--- src/rtl/prod_accumulator.sv ---
// prod_accumulator: sums a stream of unsigned products into grouped results.
// A group closes after LEN products or on in_last, whichever comes first.
// The finished sum, product count and sticky carry flag are held on a
// valid/ready output until the sink takes them. Inputs are not accepted
// while a result is waiting.
module prod_accumulator #(
    parameter  int PROD_W = 16,
    parameter  int ACC_W  = 24,
    parameter  int LEN    = 8,
    localparam int CNT_W  = $clog2(LEN + 1)
) (
    input  logic              clk,
    input  logic              rst_n,
    input  logic              in_valid,
    output logic              in_ready,
    input  logic [PROD_W-1:0] in_prod,
    input  logic              in_last,
    output logic              out_valid,
    input  logic              out_ready,
    output logic [ACC_W-1:0]  out_acc,
    output logic [CNT_W-1:0]  out_count,
    output logic              out_ovf
);

    localparam int SUM_W = ACC_W + 1;

    typedef enum logic [0:0] {
        ACCUM = 1'b0,
        HOLD  = 1'b1
    } state_t;

    state_t           state_q, state_d;
    logic [ACC_W-1:0] acc_q, acc_d;
    logic [CNT_W-1:0] cnt_q, cnt_d;
    logic             ovf_q, ovf_d;

    // One extra bit on the adder captures the carry out of the accumulator.
    logic [SUM_W-1:0] sum_ext;
    logic [CNT_W-1:0] cnt_inc;

    assign sum_ext = {1'b0, acc_q} + SUM_W'(in_prod);
    assign cnt_inc = cnt_q + CNT_W'(1);

    // Next-state and handshake logic; state only moves on a handshake, so an
    // undriven in_prod while in_valid is low never reaches the registers.
    always_comb begin
        state_d   = state_q;
        acc_d     = acc_q;
        cnt_d     = cnt_q;
        ovf_d     = ovf_q;
        in_ready  = 1'b0;
        out_valid = 1'b0;
        case (state_q)
            ACCUM: begin
                in_ready = 1'b1;
                if (in_valid) begin
                    acc_d = sum_ext[ACC_W-1:0];
                    ovf_d = ovf_q | sum_ext[ACC_W];
                    cnt_d = cnt_inc;
                    // The closing product is part of the result; in_last on
                    // the LEN-th product closes the group only once.
                    if (cnt_inc == CNT_W'(LEN) || in_last) begin
                        state_d = HOLD;
                    end
                end
            end
            HOLD: begin
                out_valid = 1'b1;
                if (out_ready) begin
                    acc_d   = '0;
                    cnt_d   = '0;
                    ovf_d   = 1'b0;
                    state_d = ACCUM;
                end
            end
            default: begin
                state_d = ACCUM;
            end
        endcase
    end

    // State registers; reset discards any partially accumulated group.
    always_ff @(posedge clk or negedge rst_n) begin
        if (!rst_n) begin
            state_q <= ACCUM;
            acc_q   <= '0;
            cnt_q   <= '0;
            ovf_q   <= 1'b0;
        end else begin
            state_q <= state_d;
            acc_q   <= acc_d;
            cnt_q   <= cnt_d;
            ovf_q   <= ovf_d;
        end
    end

    assign out_acc   = acc_q;
    assign out_count = cnt_q;
    assign out_ovf   = ovf_q;

endmodule

--- config.mk ---
export PLATFORM = asap7
export DESIGN_NAME = prod_accumulator
export DESIGN_NICKNAME = d
export VERILOG_FILES = /design/src/rtl/prod_accumulator.sv
export SDC_FILE = /design/constraint.sdc
export NUM_CORES = 1
export LEC_CHECK = 0
export BUFFER_PORTS_ARGS = -buffer_cell BUFx3_ASAP7_75t_R
export CAP_MARGIN = 20
export CORE_UTILIZATION = 45
export CORNER = TC
export CTS_CLUSTER_SIZE = 25
export DETAILED_ROUTE_END_ITERATION = 10
export PLACE_DENSITY_LB_ADDON = 0.1
export SKIP_CTS_REPAIR_TIMING = 1
export SYNTH_ARGS = -nofsm -noshare
export SYNTH_HDL_FRONTEND = slang
export SYNTH_SLANG_ARGS = --single-unit
--- constraint.sdc ---
# times in ps, capacitances in fF
create_clock -name clk -period 510 [get_ports clk]
set_input_delay 25.5 -clock clk [delete_from_list [all_inputs] [get_ports clk]]
set_output_delay 25.5 -clock clk [all_outputs]
set_load 2 [all_outputs]
### After elaboration in Yosys (flattened, before gate mapping)

Index checks and enable logic that the tools add are counted.

| storage, ports and cells | value |
|---|---|
| logic and storage cells | 28 |
| output and inout bits | 31 |
| register bits | 30 |
| input port bits | 21 |

| operators by class | value |
|---|---|
| bitwise gates (word level) | 2 |
| reductions and logical operators | 2 |
| $add $sub $neg | 2 |
| multiplexer cells | 15 |
| eq/ne operators | 3 |

Operators by type and width:

| kind | count |
|---|---|
| $mux 24 | 2 |
| $pmux 24 s2 | 1 |
| $add 24x16->25 | 1 |
| $mux 4 | 2 |
| $pmux 4 s2 | 1 |
| $mux 1 | 7 |
| $add 4x1->4 const B | 1 |
| $eq 4x4->1 const B | 1 |
| $ne 2x2->1 const B | 2 |
| $pmux 1 s2 | 2 |
| $reduce_and 2->1 | 1 |
| $logic_or 1x1->1 | 1 |
| $not 1->1 | 1 |
| $or 1x1->1 | 1 |

### Depth between registers and ports, before layout

Gate-level depths: netlist of the first run.

| depth | value |
|---|---|
| depth in word-level cells | 6 |
| gate-level depth with buffers | 11 |
| gate-level depth less buffers | 11 |

### Worst setup path after synthesis of the first run

Ideal clock, no wire load.

| path | value |
|---|---|
| path kind | reg2reg |
| from | reg acc_q[0] (netlist: out_acc[0]) |
| to | reg acc_q[12] (netlist: out_acc[12]) |
| data arrival time | 355.1 ps |
| path buffers | 0 |
| library setup time | 25.9 ps |
| cell stages (with the launch flop) | 12 |
| setup slack | 129.0 ps |
| data required time | 484.1 ps |
| cells stage by stage | DFFASRHQNx1 > INVx1 > AND2x2 > FAx1 > INVx1 > MAJx2 > AO211x2 > AO32x1 > AO21x2 > XOR2x2 > OA211x2 > AOI21x1 |

| on the way | value |
|---|---|
| cells in the longest elaborated chain, start to end | 3 |

RTL lines:

| item | line | RTL |
|---|---|---|
| start: declaration | 33 | `logic [ACC_W-1:0] acc_q, acc_d;` |
| start signal: assignment | 86 | `acc_q <= '0;` |
| start signal: assignment | 91 | `acc_q <= acc_d;` |
| $add 24x16->25 | 41 | `assign sum_ext = {1'b0, acc_q} + SUM_W'(in_prod);` |
| $mux 24 | 56 | `if (in_valid) begin` |
| $pmux 24 s2 | 53 | `case (state_q)` |

No other way between the ends. The select of a mux whose other input is x is not followed.
A chain may end at the register's enable or synchronous reset.

### Final worst setup path of the first run

Same ends and word-level chain as after synthesis.

==> results of run 1 <==
[power groups by stage]
stage	Sequential, µW	Combinational (µW)	Clock, µW
CTS	133	363	54.1
finish	133	363	53.0
global placement	135	360	0
floorplan	131	291	0
global route	136	379	56.3
detailed placement	135	361	0
[per-stage QoR]
step | cell area (µm²) | std cells
5_1_grt | 47.87 | 461
6_report | 47.87 | 461
3_3_place_gp | 46.45 | 445
3_5_place_dp | 46.45 | 445
4_1_cts | 47.28 | 453
2_1_floorplan | 40.37 | 331
[worst max path at each step]
| stage | startpoint | endpoint | slack (ps) | depth (start not counted) |
|---|---|---|---|---|
| global route | out_acc[0] | out_acc[12] | 103 | 11 |
| detailed placement | out_acc[0] | out_acc[12] | 118 | 11 |
| finish | out_acc[0] | out_acc[12] | 117 | 11 |
| CTS | out_acc[0] | out_acc[12] | 119 | 11 |
| floorplan | out_acc[0] | out_acc[12] | 129 | 11 |
| global placement | out_acc[0] | out_acc[12] | 123 | 11 |
[metal layers]
metal | vias to the layer above | part of all wire | global-route usage
M1 | 1187 | - | -
M2 | 1691 | 0.39 | 0.1759
M3 | 143 | 0.50 | 0.1602
M4 | 32 | 0.081 | 0.02730
M5 | 0 | 0.035 | 0.02465
M6 | 0 | 0 | 0
M7 | - | 0 | 0
[final cells by class]
cell class	count	area share
multi-input combinational	223	0.5282
inverter	42	0.04082
clock buffer	7	0.01553
timing repair buffer	60	0.1072
tap	68	0.04143
tie	30	0.02741
clock inverter	1	0.001828
sequential	30	0.2376
[cells by family (layout without fill, tap and decap cells)]
family / count (synthesis) / in the layout
simple gates: 99 / 99
buf+inv: 48 / 110
flops: 30 / 30
fa+ha+maj: 5 / 5
compound gates: 89 / 89
other cells: 1 / 30
xor+xnor: 30 / 30
[worst reg2reg max path, delay by kind of cell (launching register included)]
kind,cells,stage delay [ps]
compound gates,5,152
xor+xnor,1,30
buf+inv,2,35
flops,1,68
simple gates,1,26
fa+ha+maj,2,64
[registers in the layout (all words and copies together), names as in the netlist]
signal / count
out_ovf: 1
state_q: 1
out_count: 4
out_acc: 24
[Yosys cell counts (all sizes together)]
| library cell | count | area [µm²] |
|---|---|---|
| AND2 | 27 | 2.420 |
| AND3 | 18 | 1.575 |
| AND4 | 3 | 0.3062 |
| AO21 | 23 | 2.027 |
| AO211 | 4 | 0.9331 |
| AO22 | 6 | 0.7873 |
| AO31 | 1 | 0.2333 |
| AO32 | 3 | 0.3499 |
| AOI21 | 8 | 0.9331 |
| AOI22 | 1 | 0.1458 |
| AOI221 | 1 | 0.2041 |
| BUF | 6 | 0.4520 |
| DFFASRHQN | 30 | 11.37 |
| FA | 1 | 0.2041 |
| INV | 42 | 1.954 |
| MAJ | 4 | 0.5249 |
| NAND2 | 20 | 1.750 |
| NAND3 | 1 | 0.1604 |
| NOR2 | 3 | 0.2624 |
| NOR3 | 2 | 0.3208 |
| OA21 | 3 | 0.3062 |
| OA211 | 18 | 2.100 |
| OA222 | 1 | 0.1750 |
| OAI21 | 19 | 2.216 |
| OAI22 | 1 | 0.1458 |
| OR2 | 7 | 0.6415 |
| OR3 | 12 | 1.050 |
| OR4 | 4 | 0.4082 |
| OR5 | 2 | 0.2333 |
| TIEHI | 1 | 0.04374 |
| XNOR2 | 27 | 4.389 |
| XOR2 | 3 | 0.4811 |
==> results.py, run 1 <==
metrics = {
    "floorplan": {
        "core-area_um2": 85.26,
        "die_y_um": 11.32,
        "start_util": 0.4586,
        "rows": 34,
        "ioPinCount": 52,
        "fp.dieW_um": 11.32,
        "die-area_um2": 128.2,
    },
    "synth": {
        "yosysUniqueCellTypes": 39,
        "synth_adder_area_share": 0.01864,
        "syn_avg_cell_area_um2": 0.1295,
        "yosys_warnings": 1,
        "synth_comb_area_leader": "compound AO/OA/AOI/OAI gates",
        "synthCells": 302,
        "netlist_area_um2": 39.10,
        "synth_seq_cells": 30,
        "yosys.area_share.simple": 0.2334,
        "synth_xor_area_frac": 0.1245,
        "ys_seq_area_frac": 0.2908,
        "synth_compound_gate_area_share": 0.2699,
    },
    "timing": {
        "tightest_slew_ps": 161.6,
        "fin_setup_tns_ps": 0,
        "max_freq_ghz": 2.547,
        "min_period_ps": 392.7,
        "hold_ws_ps": 5.578,
        "finClkSkew_ps": 4.319,
        "relSlewSlack": 0.4949,
        "rsz0062_at_grt": "no",
        "setup_slack_ps": 117.3,
        "period_share": 0.7699,
        "setup_viol": 0,
        "final_max_slew_viol_count": 0,
        "hold_violations": 0,
    },
    "cells_and_area": {
        "final_cell_mix": "52 x BUFx3, 36 x INVx1, 30 x DFFASRHQNx1, 30 x TIEHIx1, 26 x AND2x2",
        "final_common_cell": "BUFx3",
        "area_growth_pct": 22.41,
        "num-fill-cells": 507,
        "utilization": 0.5614,
        "insertedDiodeCount": 0,
        "drive_gt1_frac": 0.4224,
        "seq_area_um2": 11.37,
        "multi_input_area_um2": 25.28,
        "nNetsFinal": 414,
    },
    "cts": {
        "insertion_delay_ps": 52,
        "cts_tree": "built",
        "cts.sink_count": 30,
        "clk_pin_slew_ps": 33,
        "htreeDepth": 2,
        "numCtsBuffers": 5,
        "cts-root-buf": "BUFx2",
        "ctsLongestPathBuffers": 2,
    },
    "power": {
        "pwr-share-clk": 0.097,
        "ir_drop_uv": 2720,
        "power.total_uw": 548.7,
        "combPwrFrac": 0.661,
        "leakage_uw": 0.03466,
        "sw_frac_of_total": 0.4350,
        "seq_power_share": 0.243,
        "p_int_uw": 310.0,
        "powerDensity_nw_per_um2": 11460,
        "p_switching_uw": 238.7,
    },
    "worst_setup_path": {
        "max_stage_delay_ps": 68,
        "worstSetupStartpointType": "flop",
        "path_buf_inv": 2,
        "crit-reg2reg-launch": "out_acc[0]",
        "r2r_end": "out_acc[12]",
        "crit_fanout": 3,
        "critPathRequiredTime_ps": 545,
        "r2r_slack_ps": 117,
        "worst-r2r-cell-count": 11,
        "worst_ep_arrival_time_ps": 427,
        "end_kind": "flop",
        "path_delay_family": "compound AO/OA/AOI/OAI gates",
        "path_common_cell": "INVx1",
        "slowest_stage": "DFFASRHQNx1",
        "criticalPathCategory": "flop to flop",
        "cp_cell_sequence": "INVx1 -> AND2x2 -> FAx1 -> INVx1 -> MAJx2 -> AO211x2 -> AO32x1 -> AO21x2 -> XOR2x2 -> OA211x2 -> AOI21x1",
    },
    "grt": {
        "grt_first_pass_wirelength_um": 1293,
        "grt_overflow": 0,
        "grt.total_usage": 0.07939,
        "grt_pass1_vias": 2851,
        "grt_max_degree": 31,
    },
    "routing": {
        "drt_iter0_drc": 67,
        "wl_m3_um": 400,
        "vias": 3053,
        "firstDrtPassIters": 2,
        "wl_per_cell_um": 1.751,
        "ant_nets": 0,
        "wl_m4_um": 65,
        "drt-total-wl_um": 807,
        "drt-m2-wl_um": 313,
        "via_per_inst": 6.623,
        "drc_errors": 0,
    },
    "run": {
        "cap_violations": 0,
    },
    "worst_hold_path": {
        "hp-class": "primary input to flop",
        "hold_end": "out_acc[0]",
        "hp-start": "in_prod[0]",
        "whs_path_depth": 3,
    },
    "run_status": {
        "status": "complete, no violations",
    },
    "place": {
        "place_hpwl_um": 601.5,
        "place_ws_ps": 118.0,
        "port_buffers": 51,
        "routabilityCongestion": 0.5336,
    },
}
(Power assumes the default switching activity.)
==> run 2, diff against run 1 <==
Settings changed: ABC_AREA set to 1.
Clock period 510 ps to 350 ps, I/O delays scaled along.
==> results.py, run 2 <==
metrics = {
    "run_status": {
        "status": "complete, no violations",
    },
    "timing": {
        "finClkSkew_ps": 4.615,
        "final_max_slew_viol_count": 0,
        "hold_violations": 0,
        "fin_setup_tns_ps": 0,
        "relSlewSlack": 0.5573,
        "period_share": 0.9307,
        "setup_slack_ps": 24.25,
        "min_period_ps": 325.8,
        "rsz0062_at_grt": "no",
        "tightest_slew_ps": 141.7,
        "max_freq_ghz": 3.070,
        "setup_viol": 0,
    },
    "synth": {
        "synth_common_cells": "46 x INVx1, 41 x NAND2x1, 38 x NOR2x1",
        "yosys_warnings": 1,
        "ys_seq_area_frac": 0.2729,
        "synthCells": 339,
        "synth.largest_area_cell": "DFFASRHQNx1",
        "syn_avg_cell_area_um2": 0.1229,
        "netlist_area_um2": 41.67,
        "async_flop_share": 1.000,
        "yosysMostFrequentCell": "INVx1",
        "yosys-top-cells-area": "DFFASRHQNx1 27%, NAND2x1 8.6%, OAI21x1 8.4%",
        "synth_seq_cells": 30,
        "synth_top_cell_area_share": 0.2729,
        "yosysUniqueCellTypes": 34,
        "synthFlopType": "DFFASRHQNx1",
    },
    "worst_setup_path": {
        "crit-reg2reg-launch": "out_acc[0]",
        "end_kind": "flop",
        "criticalPathCategory": "flop to flop",
        "crit_end": "out_acc[17]",
        "r2r_end": "out_acc[17]",
        "worst_ep_arrival_time_ps": 361,
        "worst-r2r-cell-count": 12,
        "crit_fanout": 4,
        "crit_start": "out_acc[0]",
        "critPathRequiredTime_ps": 385,
        "r2r_slack_ps": 24,
        "worstSetupStartpointType": "flop",
    },
    "routing": {
        "drt-total-wl_um": 834,
        "drt_iter0_drc": 21,
        "firstDrtPassIters": 2,
        "drc_errors": 0,
        "wl_m3_um": 418,
        "via_per_inst": 6.096,
        "ant_nets": 0,
        "wl_m4_um": 63,
        "wl_per_cell_um": 1.661,
        "drt-m2-wl_um": 320,
        "vias": 3060,
    },
    "place": {
        "place_ws_ps": 26.46,
        "port_buffers": 51,
        "place_hpwl_um": 676.8,
        "routabilityCongestion": 0.5402,
        "dp.cells": 489,
        "placed_cell_area_um2": 49.48,
    },
    "power": {
        "ir_drop_uv": 3529,
        "leakage_uw": 0.03742,
        "powerDensity_nw_per_um2": 15160,
    },
    "floorplan": {
        "core-area_um2": 90.32,
        "rows": 35,
        "start_util": 0.4613,
        "die_y_um": 11.62,
        "die-area_um2": 135.1,
        "fp.dieW_um": 11.62,
        "ioPinCount": 52,
    },
    "cells_and_area": {
        "area_growth_pct": 21.59,
        "num-fill-cells": 541,
        "largest_reg_flops": 24,
        "final_cell_mix": "54 x BUFx3, 46 x INVx1, 41 x NAND2x1",
        "final_common_cell": "BUFx3",
        "utilization": 0.5609,
        "stdcell_area_um2": 50.67,
        "final_cells": 502,
        "insertedDiodeCount": 0,
        "drive_gt1_frac": 0.3426,
        "nNetsFinal": 453,
    },
    "cts": {
        "htreeDepth": 2,
        "clk_pin_slew_ps": 30,
        "cts.sink_count": 30,
        "cts_tree": "built",
        "numCtsBuffers": 5,
        "ctsLongestPathBuffers": 2,
        "cts-root-buf": "BUFx2",
        "insertion_delay_ps": 52,
    },
    "grt": {
        "grt.total_usage": 0.07913,
        "grt_pass1_vias": 3042,
        "grt_first_pass_wirelength_um": 1401,
        "grt_max_degree": 31,
        "grt_overflow": 0,
    },
    "run": {
        "cap_violations": 0,
    },
    "worst_hold_path": {
        "hp-class": "primary input to flop",
        "hp-start": "in_last",
    },
}
-- run 2: per-layer routing --
layer	share of wire	track usage
M5	0.037	0.02173
M2	0.38	0.1748
M7	0	0
M4	0.076	0.02010
M3	0.50	0.1670
M6	0	0
-- run 2: through the flow --
step	hold WS, ps	power [µW]
after floorplan	-3.663	592.0
after global placement	33.91	693.5
after detailed placement	33.64	695.3
after CTS	-28.32	772.4
after global routing	0.6538	802.9
final	4.684	768.1
-- run 2: worst min path at each step --
| stage | to | slack [ps] | cells after the start |
|---|---|---|---|
| after global routing | state_q | 0.7 | 3 |
| after floorplan | out_acc[0] | -4 | 0 |
| final | state_q | 5 | 3 |
| after CTS | out_acc[19] | -28 | 1 |
| after detailed placement | out_acc[19] | 34 | 1 |
| after global placement | out_acc[15] | 34 | 1 |
-- run 2: kinds of logic after synthesis --
logic type,after synthesis,synth area share
flip-flops,30,0.2729
AND/OR/NAND/NOR,126,0.3006
adder cells (fa/ha/maj),2,0.008048
other,1,0.001050
XOR/XNOR,27,0.1043
AO/OA/AOI/OAI,85,0.2320
buffers and inverters,68,0.08118
-- run 2: final cells by class --
| class | instances | area (µm²) | share of cell area |
|---|---|---|---|
| inverter | 65 | 3.164 | 0.06245 |
| clock buffer | 8 | 0.8165 | 0.01612 |
| tap | 70 | 2.041 | 0.04029 |
| multi-input combinational | 240 | 26.87 | 0.5304 |
| tie | 30 | 1.312 | 0.02590 |
| timing repair buffer | 59 | 5.088 | 0.1004 |
| sequential | 30 | 11.37 | 0.2245 |
-- run 2: power breakdown --
group	switching [µW]	total, µW	internal [µW]
clock network	38.3	77.1	38.7
logic	296	522	226
registers	38.2	169	131
-- run 2: critical path, cell delays in order (launching register included) --
cell         delay [ps]
DFFASRHQNx1          63
INVx2                13
NAND2x1              18
INVx1                15
FAx1                 22
INVx1                18
NAND3x1              28
NOR2x1               17
OAI21x1              30
NOR3x1               26
OAI21x1              27
NAND2x1              19
NOR2x2               12
